`src/rtl/aibcr3_dcc_cal_ctrl.sv`:
```
// DCC calibration sequencer: bang-bang search of the combined coarse/interpolator
// delay code, lock on repeated dither reversals, with bypass and manual override.
module aibcr3_dcc_cal_ctrl #(
    parameter int unsigned CRS_W      = 4,
    parameter int unsigned SETTLE_CYC = 8,
    parameter int unsigned LOCK_CNT   = 4,
    localparam int unsigned CW        = CRS_W + 3
) (
    input  logic             clk,
    input  logic             rst,
    input  logic             rb_dcc_byp,
    input  logic             rb_dcc_en,
    input  logic             rb_dcc_manual,
    input  logic [CW-1:0]    rb_dcc_manual_code,
    input  logic             dcc_cmp,
    output logic [CRS_W-1:0] dly_coarse,
    output logic [6:0]       interp_therm,
    output logic             dcc_byp_sel,
    output logic             dcc_busy,
    output logic             dcc_lock,
    output logic             dcc_sat,
    output logic [CW-1:0]    dcc_code
);

    typedef enum logic [2:0] {
        ST_IDLE,
        ST_INIT,
        ST_SETTLE,
        ST_SAMPLE,
        ST_LOCKED,
        ST_MANUAL
    } state_t;

    typedef enum logic [1:0] {
        DIR_NONE,
        DIR_UP,
        DIR_DN
    } dir_t;

    localparam logic [CW-1:0] CODE_MID    = {1'b1, {(CW-1){1'b0}}};
    localparam logic [CW-1:0] CODE_MAX    = '1;
    localparam logic [7:0]    SETTLE_LAST = 8'(SETTLE_CYC - 1);
    localparam logic [3:0]    LOCK_TGT    = 4'(LOCK_CNT);

    state_t             state_q, state_d;
    logic [CW-1:0]      code_q, code_d;
    logic [7:0]         settle_cnt_q, settle_cnt_d;
    logic [3:0]         rev_cnt_q, rev_cnt_d;
    dir_t               last_dir_q, last_dir_d;
    logic               sat_q, sat_d;
    logic               lock_q, lock_d;
    logic               busy_q, busy_d;
    logic               byp_sel_q, byp_sel_d;
    logic [CRS_W-1:0]   coarse_q, coarse_d;
    logic [6:0]         therm_q, therm_d;

    dir_t               step_dir;
    logic [3:0]         rev_next;

    // Next-state, code search and decoded datapath controls
    always_comb begin
        state_d      = state_q;
        code_d       = code_q;
        settle_cnt_d = settle_cnt_q;
        rev_cnt_d    = rev_cnt_q;
        last_dir_d   = last_dir_q;
        sat_d        = sat_q;
        byp_sel_d    = rb_dcc_byp;
        step_dir     = DIR_NONE;
        rev_next     = '0;

        if (rb_dcc_byp) begin
            state_d = ST_IDLE;
            code_d  = CODE_MID;
            sat_d   = 1'b0;
        end else if (rb_dcc_manual) begin
            state_d = ST_MANUAL;
            code_d  = rb_dcc_manual_code;
        end else if (!rb_dcc_en) begin
            state_d = ST_IDLE;
        end else begin
            case (state_q)
                ST_IDLE: state_d = ST_INIT;
                ST_INIT: begin
                    code_d       = CODE_MID;
                    settle_cnt_d = '0;
                    rev_cnt_d    = '0;
                    last_dir_d   = DIR_NONE;
                    sat_d        = 1'b0;
                    state_d      = ST_SETTLE;
                end
                ST_SETTLE: begin
                    settle_cnt_d = settle_cnt_q + 8'd1;
                    if (settle_cnt_q == SETTLE_LAST) begin
                        state_d = ST_SAMPLE;
                    end
                end
                ST_SAMPLE: begin
                    step_dir = dcc_cmp ? DIR_UP : DIR_DN;
                    // A blocked step still counts as a step in its direction.
                    if (dcc_cmp) begin
                        if (code_q == CODE_MAX) sat_d = 1'b1;
                        else                    code_d = code_q + 1'b1;
                    end else begin
                        if (code_q == '0) sat_d = 1'b1;
                        else              code_d = code_q - 1'b1;
                    end
                    if ((last_dir_q != DIR_NONE) && (step_dir != last_dir_q)) begin
                        rev_next = rev_cnt_q + 4'd1;
                    end
                    rev_cnt_d  = rev_next;
                    last_dir_d = step_dir;
                    if (rev_next == LOCK_TGT) begin
                        state_d = ST_LOCKED;
                    end else begin
                        settle_cnt_d = '0;
                        state_d      = ST_SETTLE;
                    end
                end
                ST_LOCKED: state_d = ST_LOCKED;
                ST_MANUAL: state_d = ST_IDLE;
                default:   state_d = ST_IDLE;
            endcase
        end

        lock_d   = (state_d == ST_LOCKED);
        busy_d   = (state_d inside {ST_INIT, ST_SETTLE, ST_SAMPLE});
        coarse_d = code_d[CW-1:3];
        therm_d  = '0;
        for (int unsigned i = 0; i < 7; i++) begin
            therm_d[i] = (i < 32'(code_d[2:0]));
        end
    end

    // State and output registers with synchronous reset
    always_ff @(posedge clk) begin
        if (rst) begin
            state_q      <= ST_IDLE;
            code_q       <= CODE_MID;
            settle_cnt_q <= '0;
            rev_cnt_q    <= '0;
            last_dir_q   <= DIR_NONE;
            sat_q        <= 1'b0;
            lock_q       <= 1'b0;
            busy_q       <= 1'b0;
            byp_sel_q    <= 1'b0;
            coarse_q     <= CODE_MID[CW-1:3];
            therm_q      <= '0;
        end else begin
            state_q      <= state_d;
            code_q       <= code_d;
            settle_cnt_q <= settle_cnt_d;
            rev_cnt_q    <= rev_cnt_d;
            last_dir_q   <= last_dir_d;
            sat_q        <= sat_d;
            lock_q       <= lock_d;
            busy_q       <= busy_d;
            byp_sel_q    <= byp_sel_d;
            coarse_q     <= coarse_d;
            therm_q      <= therm_d;
        end
    end

    assign dly_coarse   = coarse_q;
    assign interp_therm = therm_q;
    assign dcc_byp_sel  = byp_sel_q;
    assign dcc_busy     = busy_q;
    assign dcc_lock     = lock_q;
    assign dcc_sat      = sat_q;
    assign dcc_code     = code_q;

endmodule

```
`config.mk`:
```
export PLATFORM = asap7
export DESIGN_NAME = aibcr3_dcc_cal_ctrl
export DESIGN_NICKNAME = d
export VERILOG_FILES = /design/src/rtl/aibcr3_dcc_cal_ctrl.sv
export SDC_FILE = /design/constraint.sdc
export NUM_CORES = 1
export LEC_CHECK = 0
export BUFFER_PORTS_ARGS = -buffer_cell BUFx2_ASAP7_75t_R
export CORE_ASPECT_RATIO = 1.25
export CORE_UTILIZATION = 50
export CORNER = TC
export DETAILED_ROUTE_END_ITERATION = 6
export GPL_ROUTABILITY_DRIVEN = 1
export PLACE_DENSITY_LB_ADDON = 0.25
export SETUP_SLACK_MARGIN = 20.0
export SLEW_MARGIN = 20
export SYNTH_ARGS = -nofsm -noshare
export SYNTH_HDL_FRONTEND = slang
export SYNTH_SLANG_ARGS = --single-unit
```
`constraint.sdc`:
```
# times in ps, capacitances in fF
create_clock -name clk -period 326 [get_ports clk]
set_clock_uncertainty 5 [all_clocks]
set_input_delay 65.2 -clock clk [delete_from_list [all_inputs] [get_ports clk]]
set_output_delay 65.2 -clock clk [all_outputs]
set_load 1 [all_outputs]
```
# Word-level counts from Yosys, hierarchy flattened
# Index checks and enable logic that the tools add are counted.
# W data, S select, Z words.
word_totals:
  regBits: 39
  latch_bits: 0
  ramBits: 0
  romBits: 0
  inputBits: 13
  output_inout_bits: 22
  word_cells: 77
  memories: 0
op_classes:
  add_sub_neg: 4
  multipliers: 0
  n_div: 0
  magnitude_cmp: 7
  n_eq_ne: 15
  shift: 0
  mux: 27
  n_bitwise: 2
  reduce_logical: 11
ops:
  columns: ["op", "n"]
  rows:
  - ["$mux W7", 6]
  - ["$pmux W8 S3", 1]
  - ["$mux W4", 5]
  - ["$mux W3", 5]
  - ["$pmux W3 S5", 1]
  - ["$pmux W7 S2", 1]
  - ["$eq A3 B2 Y1 const B", 4]
  - ["$reduce_and A5 Y1", 2]
  - ["$lt A3 B3 Y1 const A", 3]
  - ["$add A8 B1 Y8 const B", 1]
  - ["$eq A8 B3 Y1 const B", 1]
  - ["$mux W8", 1]
  - ["$pmux W4 S2", 1]
  - ["$add A7 B1 Y7 const B", 1]
  - ["$eq A7 B7 Y1 const B", 1]
  - ["$logic_not A7 Y1", 1]
  - ["$sub A7 B1 Y7 const B", 1]
  - ["$eq A3 B1 Y1 const B", 2]
  - ["$eq A3 B3 Y1 const B", 2]
  - ["$lt A1 B3 Y1 const A", 2]
  - ["$lt A2 B3 Y1 const A", 2]
  - ["$ne A3 B3 Y1 const B", 2]
  - ["$reduce_bool A3 Y1", 2]
  - ["$add A4 B1 Y4 const B", 1]
  - ["other kinds (13)", 17]

# Longest topological paths before layout
# Gate-level depths: netlist of run 1.
logic_depth:
  ltp_word: 16
  mapped_depth: 8
  mapped_depth_nobuf: 5

# Least setup slack after synthesis of run 1
# No wires, ideal clock.
synth_path:
  kind: "register to register"
  startpoint: "reg code_q[0], in the netlist dcc_code[0]"
  endpoint: "reg therm_q[6], in the netlist interp_therm[6]"
  setup_ps: 20.5
  arrival_ps: 272.9
  required_ps: 300.5
  setup_slack_ps: 27.6
  path_stages_with_launch: 7
  path_buffers: 1
  synth_period_minus_slack_ps: 298.4
  cell_sequence: "DFFHQNx1 BUFx6f OR4x2 OR5x1 OA211x2 OAI22x1 AND4x2"
synth_via:
  elab_chain_len: 8
  elab_cells_between_ends: 12
  classes_between: "2 x add/sub; 1 x order compare; 1 x eq/ne; 7 x mux; 1 x reduce/logical"
synth_lines:
  columns: ["element", "line_no", "text"]
  rows:
  - ["start, declared", "46", "logic [CW-1:0] code_q, code_d;"]
  - ["start signal, assigned", "151", "code_q <= code_d;"]
  - ["$sub A7 B1 Y7 (tied with other cells)", "106", "else code_d = code_q - 1'b1;"]
  - ["$mux W7 (on tied branches)", "105, 102", null]
  - ["$mux W7", "101", "if (dcc_cmp) begin"]
  - ["$pmux W7 S2", "82", "case (state_q)"]
  - ["$mux W7 *", "79", "end else if (!rb_dcc_en) begin"]
  - ["$mux W7 *", "76", "end else if (rb_dcc_manual) begin"]
  - ["$mux W7 *", "72", "if (rb_dcc_byp) begin"]
  - ["$lt A3 B3 Y1 *", "131", "therm_d[i] = (i < 32'(code_d[2:0]));"]
  - ["end signal, assigned", "160", "therm_q <= therm_d;"]
  - ["end, declared", "55", "logic [6:0] therm_q, therm_d;"]
# Every way passes the cells marked *; elsewhere a longest branch is shown, timed or not.
# A chain may end at the register's enable or synchronous reset.

# Worst setup path in the final report of run 1
layout_path:
  startpoint: "reg code_q[1], in the netlist dcc_code[1]"
  endpoint: "reg therm_q[6], in the netlist interp_therm[6]"
# Same word-level chain as after synthesis.

==> reports/results.md, run 1 <==
| Metric | This run |
| --- | --- |
| Run status | finished, final reports clean |
| Synthesized net count | 273 |
| Required time at the worst-slack endpoint | 362 ps |
| Worst-case clock buffer depth | 2 |
| Final hold slack | 37.0 ps |
| Via count of the first global-routing pass | 2228 |
| First-pass iteration count of the detailed router | 4 |
| Power density cells | 7810 nW/um^2 |
| CTS buffer count | 5 |
| Share of final-layout standard cells stronger than drive strength 1 | 0.324 |
| Placed wire-length estimate | 451 um |
| Final Cell Area | 35.5 sq um |
| Number of pins exceeding their max-slew limit in the final report | 0 |
| Number of placed I/O pins | 35 |
| Biggest fanout along the worst timing path | 6 |
| Unrepaired setup endpoints after global routing | no |
| Wire length of the first global-routing pass | 980 um |
| Post-cts hold buffer count | 0 |
| Source-to-sink clock delay at the later pin of the worst-skew pair | 53 ps |
| Worst setup slack after layout | 37.1 ps |
| Final period util | 0.886 |
| Max Clk Rate | 3460 MHz |
| Register area share after synthesis | 0.320 |
| Vertical extent of the die | 10.8 um |
| Class of the most critical setup path | reg2reg |
| Setup_tns | 0 ps |
| Total setup buffers inserted after CTS | 0 |
| Setup crit end kind | register |
| Final Hold Fails | 0 |
| Final-report setup violation count | 0 |
| Average instance area after synthesis | 0.119 sq um |
| Synth-to-Final Area Change | 14.5% |
| Total GRT Usage | 0.0796 |
| Post-Route WL | 597 um |
| Global placement routability congestion | 0.524 |
| Number of nets at the end of the flow | 302 |
| Slowest cell on the critical path | OR4x2_ASAP7_75t_R |
| Post-place instance area | 34.4 sq um |
| Max-slew headroom at the worst pin | 0.743 |
| Routed vias/inst | 6.47 |
| Std cell rows | 32 |
| Actual slew at the worst max-slew pin | 82.2 ps |
| Total vias in the final route | 2292 |
| Launching element type of the critical path | register |
| Post-detailed-route DRC marker count | 0 |
| Iteration-0 DRC Markers | 43 |
| Cell-by-cell listing of the critical path | OR4x2 -> OR5x1 -> OA211x2 -> OAI22x1 -> AND4x2 |
| Clock H-tree levels | 2 |
| Post-cts repair resize count | 0 |
| ANT nets after route | 0 |
| Maximum number of pins on one net before global-route repair | 16 |
| Routed length per instance | 1.69 um |
| Number of storage elements in the synthesis netlist | 34 |
| Maximum Capacitance Violations | 0 |
| Lkg Pwr | 31.2 nW |
| Total of warnings raised by yosys | 1 |
| Starting density of the core | 0.515 |
| Core Area | 60.2 sq um |
| Number of distinct library cells after synthesis | 34 |
| Worst hold path type | in2reg |
| Ant diodes | 0 |
| Largest vdd supply drop | 2720 uV |
| Floorplan die width | 9.04 um |
| Clock transition at the registers of the reported paths | 35 ps |
| Post-Synthesis Cell Area | 31.0 sq um |
| Clock Sinks | 34 |
| Worst slack, placed | 23.5 ps |
| CTS tree | done |
| Delay of the slowest cell on the worst path | 60 ps |
| GRT Residual Overflow | 0 |
| CTS root buf | BUFx2_ASAP7_75t_R |
| Time the worst path needs with I/O delays and setup | 289 ps |
| Number of buffer cells added on primary ports | 34 |
| Post-synthesis instance total | 260 |
| Die footprint | 97.7 sq um |
| Crit path arrival time | 325 ps |
-- final cells by class --
| cell class | instances | area [sq um] |
|---|---|---|
| clock buffers | 8 | 1.12 |
| fillers | 356 | 24.7 |
| inverters | 39 | 1.72 |
| multi-input cells | 165 | 17.5 |
| flip-flops and latches | 34 | 9.91 |
| well taps | 64 | 1.87 |
| repair buffers | 44 | 3.35 |
-- Yosys cell counts --
cell type             count  area [sq um]
NOR3x1_ASAP7_75t_R        1         0.160
AOI211x1_ASAP7_75t_R      5         0.875
OR4x2_ASAP7_75t_R         2         0.233
BUFx2_ASAP7_75t_R        16          1.17
BUFx6f_ASAP7_75t_R        2         0.292
OR2x2_ASAP7_75t_R         4         0.350
AND3x1_ASAP7_75t_R        8         0.700
AO32x1_ASAP7_75t_R        2         0.233
AO221x1_ASAP7_75t_R       3         0.437
DFFHQNx1_ASAP7_75t_R     34          9.91
NAND2x1_ASAP7_75t_R      14          1.22
OAI22x1_ASAP7_75t_R       3         0.437
XNOR2x2_ASAP7_75t_R       2         0.321
NAND3x1_ASAP7_75t_R       1         0.160
BUFx4f_ASAP7_75t_R        1         0.117
OA21x2_ASAP7_75t_R       12          1.22
XOR2x2_ASAP7_75t_R        1         0.160
BUFx3_ASAP7_75t_R         3         0.262
OA31x2_ASAP7_75t_R        2         0.437
AND2x2_ASAP7_75t_R       10         0.875
OAI21x1_ASAP7_75t_R       8         0.933
AND4x1_ASAP7_75t_R        7         0.714
OR4x1_ASAP7_75t_R         7         0.714
NOR2x1_ASAP7_75t_R       11         0.962
OA211x2_ASAP7_75t_R       5         0.583
AOI21x1_ASAP7_75t_R      14          1.63
OA222x2_ASAP7_75t_R       1         0.175
INVx2_ASAP7_75t_R         1        0.0583
AND4x2_ASAP7_75t_R        1         0.117
OR5x1_ASAP7_75t_R         5         0.583
AO21x1_ASAP7_75t_R       19          1.66
AO31x2_ASAP7_75t_R        1         0.233
INVx1_ASAP7_75t_R        38          1.66
OR3x1_ASAP7_75t_R        16          1.40
-- registers in the layout (all words and copies together), names as in the netlist --
| register | cells |
|---|---|
| dcc_busy | 1 |
| dcc_byp_sel | 1 |
| dcc_code | 7 |
| dcc_lock | 1 |
| dcc_sat | 1 |
| interp_therm | 6 |
| last_dir_q | 2 |
| rev_cnt_q | 4 |
| settle_cnt_q | 8 |
| state_q | 3 |
-- placed cells by master, fill, tap and decap left out, types with 3 or more instances in the layout --
master,n
AND2x2_ASAP7_75t_R,10
AND3x1_ASAP7_75t_R,8
AND4x1_ASAP7_75t_R,7
AO21x1_ASAP7_75t_R,19
AO221x1_ASAP7_75t_R,3
AOI211x1_ASAP7_75t_R,5
AOI21x1_ASAP7_75t_R,14
BUFx2_ASAP7_75t_R,39
BUFx3_ASAP7_75t_R,10
DFFHQNx1_ASAP7_75t_R,34
INVx1_ASAP7_75t_R,38
NAND2x1_ASAP7_75t_R,14
NOR2x1_ASAP7_75t_R,11
OA211x2_ASAP7_75t_R,5
OA21x2_ASAP7_75t_R,12
OAI21x1_ASAP7_75t_R,8
OAI22x1_ASAP7_75t_R,3
OR2x2_ASAP7_75t_R,4
OR3x1_ASAP7_75t_R,16
OR4x1_ASAP7_75t_R,7
OR5x1_ASAP7_75t_R,5
-- power breakdown --
group,internal (W),total (W),switching [W]
Sequential,0.000125,0.000128,0.00000236
Clock,0.0000643,0.000109,0.0000446
Combinational,0.0000183,0.0000408,0.0000225
Total,0.000208,0.000277,0.0000694
-- worst max-delay path: cells and delay by family (launching register included) --
family / cells / cell delay (ps)
compound gates: 2 / 65
flops: 1 / 59
simple gates: 3 / 146
-- layer usage --
layer  up-vias  wire [um]  global-route usage  part of all wire
M3         100        315               0.174              0.53
M5           0         23              0.0279             0.039
M6           0          0                   0                 0
M2        1208        213               0.159              0.36
M4          29         44              0.0239             0.074
M7           -          0                   0                 0
M1         955          -                   -                 -
-- worst paths after layout --
path / start / endpoint / slack [ps] / cells past startpoint
min reg2reg: dcc_sat / dcc_sat / 61 / 2
max reg2reg: dcc_code[1] / interp_therm[6] / 37 / 5
min: rb_dcc_byp / dcc_byp_sel / 37 / 2
max: dcc_code[1] / interp_therm[6] / 37 / 5
-- per-stage QoR --
step / power [W] / cells / util
final: 0.000277 / 354 / 0.590
after floorplan: 0.000165 / 260 / -
after CTS: 0.000278 / 354 / 0.590
after global routing: 0.000284 / 354 / 0.590
after detailed placement: 0.000174 / 346 / 0.571
after global placement: 0.000174 / 346 / 0.571
-- kinds of logic (layout without fill, tap and decap cells) --
logic type / count (synthesis) / count (layout) / share of synthesized area
compound gates: 75 / 75 / 0.286
xor+xnor: 3 / 3 / 0.0155
buf+inv: 61 / 91 / 0.115
flops: 34 / 34 / 0.320
simple gates: 87 / 87 / 0.264
No activity file was read; power rests on OpenSTA's default activity.
==> run 2: changes to the inputs <==
Settings changed: CORE_ASPECT_RATIO 1.25 to not set, SLEW_MARGIN 20 to not set.
==> reports/results.md, run 2 (synthesis gave the netlist of run 1 again) <==
| Metric | This run |
| --- | --- |
| Global placement routability congestion | 0.558 |
| ANT nets after route | 0 |
| Lkg Pwr | 30.2 nW |
| Total setup buffers inserted after CTS | 0 |
| Routed length per instance | 1.73 um |
| Setup_tns | 0 ps |
| Synth-to-Final Area Change | 11.8% |
| Final period util | 0.896 |
| Max Clk Rate | 3420 MHz |
| Clk network pwr share | 0.290 |
| Run status | finished, final reports clean |
| Internal | 0.000163 W |
| Number of buffer cells added on primary ports | 34 |
| Largest vdd supply drop | 1460 uV |
| Number of pins exceeding their max-slew limit in the final report | 0 |
| Post-cts hold buffer count | 0 |
| Slowest cell on the critical path | DFFHQNx1_ASAP7_75t_R |
| Via count of the first global-routing pass | 2168 |
| Actual slew at the worst max-slew pin | 85.4 ps |
| Clock H-tree levels | 2 |
| Total power | 0.000237 W |
| Core Area | 59.2 sq um |
| Total GRT Usage | 0.0775 |
| Clock Sinks | 34 |
| Setup crit end kind | register |
| First-pass iteration count of the detailed router | 4 |
| Iteration-0 DRC Markers | 61 |
| Final Hold Fails | 0 |
| Floorplan die width | 9.88 um |
| Routed vias/inst | 6.91 |
| M4 routed WL | 56 um |
| Number of nets at the end of the flow | 301 |
| CTS root buf | BUFx2_ASAP7_75t_R |
| Register bank with the most flops | settle_cnt_q |
| Largest register FFs | 8 |
| Cell-by-cell listing of the critical path | OR4x2 -> OR5x1 -> OA211x2 -> OAI22x1 -> AND4x2 |
| Share of final-layout standard cells stronger than drive strength 1 | 0.322 |
| Commonest cells after routing, fill and taps aside | BUFx2_ASAP7_75t_R, INVx1_ASAP7_75t_R, DFFHQNx1_ASAP7_75t_R, AO21x1_ASAP7_75t_R, OR3x1_ASAP7_75t_R |
| Sw power | 0.0000732 W |
| Crit path arrival time | 329 ps |
| Placed wire-length estimate | 440 um |
| Length in cells of the worst reg-to-reg path | 5 |
| Max Used Layer | M5 |
| Number of placed I/O pins | 35 |
| Die footprint | 97.5 sq um |
| Biggest fanout along the worst timing path | 6 |
| CP bufs+invs | 0 |
| Net switching fraction of the power | 0.309 |
| GRT Residual Overflow | 0 |
| Critical R2R Capture | interp_therm[6] |
| Reg2reg setup slack | 34 ps |
| Wire length on M3 | 287 um |
| Launching element type of the critical path | register |
| Delay of the slowest cell on the worst path | 62 ps |
| Critical path capture point | interp_therm[6] |
| Source-to-sink clock delay at the later pin of the worst-skew pair | 55 ps |
| CP Launch Point | dcc_code[1] |
| Worst-case clock buffer depth | 2 |
| Required time at the worst-slack endpoint | 363 ps |
| Total vias in the final route | 2385 |
| Top delay family on crit path | simple AND/OR/NAND/NOR gates |
| Std cell rows | 28 |
| Max-slew headroom at the worst pin | 0.733 |
| Clock transition at the registers of the reported paths | 40 ps |
| Final-report setup violation count | 0 |
| Vertical extent of the die | 9.88 um |
| Most common cell after layout, fill and taps aside | BUFx2_ASAP7_75t_R |
| CTS buffer count | 5 |
| Class of the most critical setup path | reg2reg |
| Worst hold path type | in2reg |
| Post-Route WL | 598 um |
| Ant diodes | 0 |
| Post-cts repair resize count | 0 |
| Time the worst path needs with I/O delays and setup | 292 ps |
| Maximum number of pins on one net before global-route repair | 16 |
| Stages on the worst setup path | 5 |
| CTS tree | done |
| Post-detailed-route DRC marker count | 0 |
| Critical register-to-register path startpoint | dcc_code[1] |
| Share of power burned in combinational logic | 0.170 |
| Maximum Capacitance Violations | 0 |
| Wire length of the first global-routing pass | 977 um |
| Starting density of the core | 0.524 |
| Unrepaired setup endpoints after global routing | no |
| Wire length the detailed router placed on M2 | 226 um |
| Share of power burned in registers | 0.540 |
| Power density cells | 6820 nW/um^2 |
run 2: changes by cell type in the layout (fill, tap and decap cells not counted), sizes merged:
cell	change
BUF	-4
INV	+3
run 2: how the worst min path moves through the flow:
stage,slack [ps],cells past startpoint,end,from
after global routing,31,2,dcc_byp_sel,rb_dcc_byp
after global placement,63,2,dcc_sat,dcc_sat
after detailed placement,64,2,dcc_sat,dcc_sat
final,35,2,dcc_byp_sel,rb_dcc_byp
after floorplan,62,2,last_dir_q[1],last_dir_q[1]
after CTS,34,2,dcc_byp_sel,rb_dcc_byp
run 2: layer usage:
layer	vias to the layer above	track usage
M1	953	-
M2	1268	0.177
M3	139	0.146
M4	25	0.0227
M5	0	0.0327
M6	0	0
M7	-	0
run 2: worst reg2reg max path: cells and delay by family, from the launching register on:
kind / cells / stage delay [ps]
AND/OR/NAND/NOR: 3 / 147
AO/OA/AOI/OAI: 2 / 65
flip-flops: 1 / 62
run 2: power groups by stage:
stage	Sequential (W)	Combinational (W)	Clock [W]
after global placement	0.000133	0.0000399	0
final	0.000128	0.0000402	0.0000687
after global routing	0.000128	0.0000421	0.0000730
after floorplan	0.000132	0.0000336	0
after detailed placement	0.000133	0.0000399	0
after CTS	0.000128	0.0000401	0.0000689
run 2: layout make-up:
cell class	instances	area, sq um
clock buffers	5	0.365
clock inverters	3	0.248
fillers	337	24.5
inverters	39	1.72
multi-input cells	165	17.5
flip-flops and latches	34	9.91
well taps	56	1.63
repair buffers	43	3.27
run 2: metrics by stage:
stage	hold WS, ps	worst slack [ps]	area, sq um	util	cells
after CTS	33.9	36.0	34.7	0.586	345
final	34.6	33.9	34.7	0.586	345
after global placement	62.7	27.1	34.1	0.576	337
after floorplan	62.0	27.6	31.0	-	260
after global routing	30.6	30.0	34.7	0.586	345
after detailed placement	63.6	23.5	34.1	0.576	337
==> run 3: changes to the inputs <==
Clock period 326 ps to 340 ps, I/O delays scaled along.
==> reports/results.md, run 3 (synthesis gave the netlist of run 1 again) <==
| Metric | This run |
| --- | --- |
| Run status | finished, final reports clean |
| Placed wire-length estimate | 430 um |
| Via count of the first global-routing pass | 2178 |
| Non-filler cells, final | 343 |
| Total power | 0.000225 W |
| Wire length of the first global-routing pass | 945 um |
| Total setup buffers inserted after CTS | 0 |
| Crit path arrival time | 325 ps |
| Post-cts hold buffer count | 0 |
| Std cell rows | 28 |
| Launching element type of the critical path | register |
| Source-to-sink clock delay at the later pin of the worst-skew pair | 54 ps |
| CTS root buf | BUFx2_ASAP7_75t_R |
| GRT Residual Overflow | 0 |
| Post-cts repair resize count | 0 |
| Register cell area after layout | 9.91 sq um |
| Lkg Pwr | 29.9 nW |
| Worst hold path type | in2reg |
| Core Area | 59.2 sq um |
| Global placement routability congestion | 0.550 |
| Class of the most critical setup path | reg2reg |
| Largest vdd supply drop | 1600 uV |
| Time the worst path needs with I/O delays and setup | 289 ps |
| Share of power burned in registers | 0.545 |
| Routed length per instance | 1.69 um |
| Actual slew at the worst max-slew pin | 80.4 ps |
| Total vias in the final route | 2416 |
| Post-detailed-route DRC marker count | 0 |
| Number of placed I/O pins | 35 |
| Commonest cells after routing, fill and taps aside | BUFx2_ASAP7_75t_R, INVx1_ASAP7_75t_R, DFFHQNx1_ASAP7_75t_R, AO21x1_ASAP7_75t_R, OR3x1_ASAP7_75t_R |
| Maximum number of pins on one net before global-route repair | 16 |
| Clock Sinks | 34 |
| Synth-to-Final Area Change | 11.3% |
| CTS tree | done |
| Fill count | 343 |
| Area taken by multi-input logic gates | 17.5 sq um |
| Most common cell after layout, fill and taps aside | BUFx2_ASAP7_75t_R |
| ANT nets after route | 0 |
| Final-report setup violation count | 0 |
| Wire length the detailed router placed on M2 | 218 um |
| M4 routed WL | 56 um |
| Starting density of the core | 0.524 |
| Final Cell Area | 34.5 sq um |
| Maximum Capacitance Violations | 0 |
| Largest register FFs | 8 |
| Net switching fraction of the power | 0.304 |
| Post-place instance area | 33.9 sq um |
| Power density cells | 6510 nW/um^2 |
| Total GRT Usage | 0.0739 |
| Clock transition at the registers of the reported paths | 37 ps |
| First-pass iteration count of the detailed router | 4 |
| Internal | 0.000156 W |
| Required time at the worst-slack endpoint | 377 ps |
| Floorplan die width | 9.88 um |
| Iteration-0 DRC Markers | 62 |
| Post-Route WL | 578 um |
| Fin util | 0.583 |
| Clk network pwr share | 0.285 |
| Max-slew headroom at the worst pin | 0.749 |
| Unrepaired setup endpoints after global routing | no |
| Setup crit end kind | register |
| Routed vias/inst | 7.04 |
| Biggest fanout along the worst timing path | 6 |
| Setup_tns | 0 ps |
| CTS buffer count | 5 |
| Share of power burned in combinational logic | 0.170 |
| Placed Cells | 335 |
| Worst-case clock buffer depth | 2 |
| Ant diodes | 0 |
| Sw power | 0.0000682 W |
| Number of pins exceeding their max-slew limit in the final report | 0 |
| Number of buffer cells added on primary ports | 34 |
| Final period util | 0.849 |
| Clock H-tree levels | 2 |
| Vertical extent of the die | 9.88 um |
| Final Hold Fails | 0 |
| Wire length on M3 | 281 um |
| Register bank with the most flops | settle_cnt_q |
| Die footprint | 97.5 sq um |
| Number of nets at the end of the flow | 299 |
| Max Clk Rate | 3470 MHz |
| Share of final-layout standard cells stronger than drive strength 1 | 0.317 |
==> run 3: worst paths after layout <==
path | slack [ps] | from | endpoint | depth (start not counted)
max reg2reg | 51 | dcc_code[1] | interp_therm[6] | 5
min | 38 | rb_dcc_byp | dcc_byp_sel | 2
min reg2reg | 61 | dcc_sat | dcc_sat | 2
max | 51 | dcc_code[1] | interp_therm[6] | 5
==> run 3: area by class of cell <==
class / instances / share of cell area
repair buffers: 41 / 0.0896
clock buffers: 5 / 0.0106
well taps: 56 / 0.0473
flip-flops and latches: 34 / 0.287
inverters: 39 / 0.0499
clock inverters: 3 / 0.00718
multi-input cells: 165 / 0.508
==> run 3: critical path, stage by stage, from the launching register on <==
cell                  delay (ps)
DFFHQNx1_ASAP7_75t_R          60
OR4x2_ASAP7_75t_R             60
OR5x1_ASAP7_75t_R             49
OA211x2_ASAP7_75t_R           43
OAI22x1_ASAP7_75t_R           21
AND4x2_ASAP7_75t_R            37
==> run 3: layer usage <==
| metal | vias up | share of wire | GRT usage |
|---|---|---|---|
| M1 | 949 | - | - |
| M2 | 1290 | 0.38 | 0.164 |
| M3 | 151 | 0.49 | 0.144 |
| M4 | 26 | 0.097 | 0.0244 |
| M5 | 0 | 0.038 | 0.0263 |
| M6 | 0 | 0 | 0 |
| M7 | - | 0 | 0 |
==> run 3: power by group through the flow <==
stage | clock (W) | sequential (W) | combinational [W]
2_1_floorplan | 0 | 0.000126 | 0.0000322
3_3_place_gp | 0 | 0.000128 | 0.0000382
3_5_place_dp | 0 | 0.000128 | 0.0000382
4_1_cts | 0.0000655 | 0.000122 | 0.0000382
5_1_grt | 0.0000681 | 0.000123 | 0.0000400
6_report | 0.0000641 | 0.000122 | 0.0000382
==> run 3: stage by stage <==
stage,hold slack (ps),setup WS [ps]
after global placement,62.2,37.3
after floorplan,62.0,41.6
after detailed placement,62.4,32.9
final,37.9,51.5
after CTS,37.6,51.2
after global routing,34.8,45.7
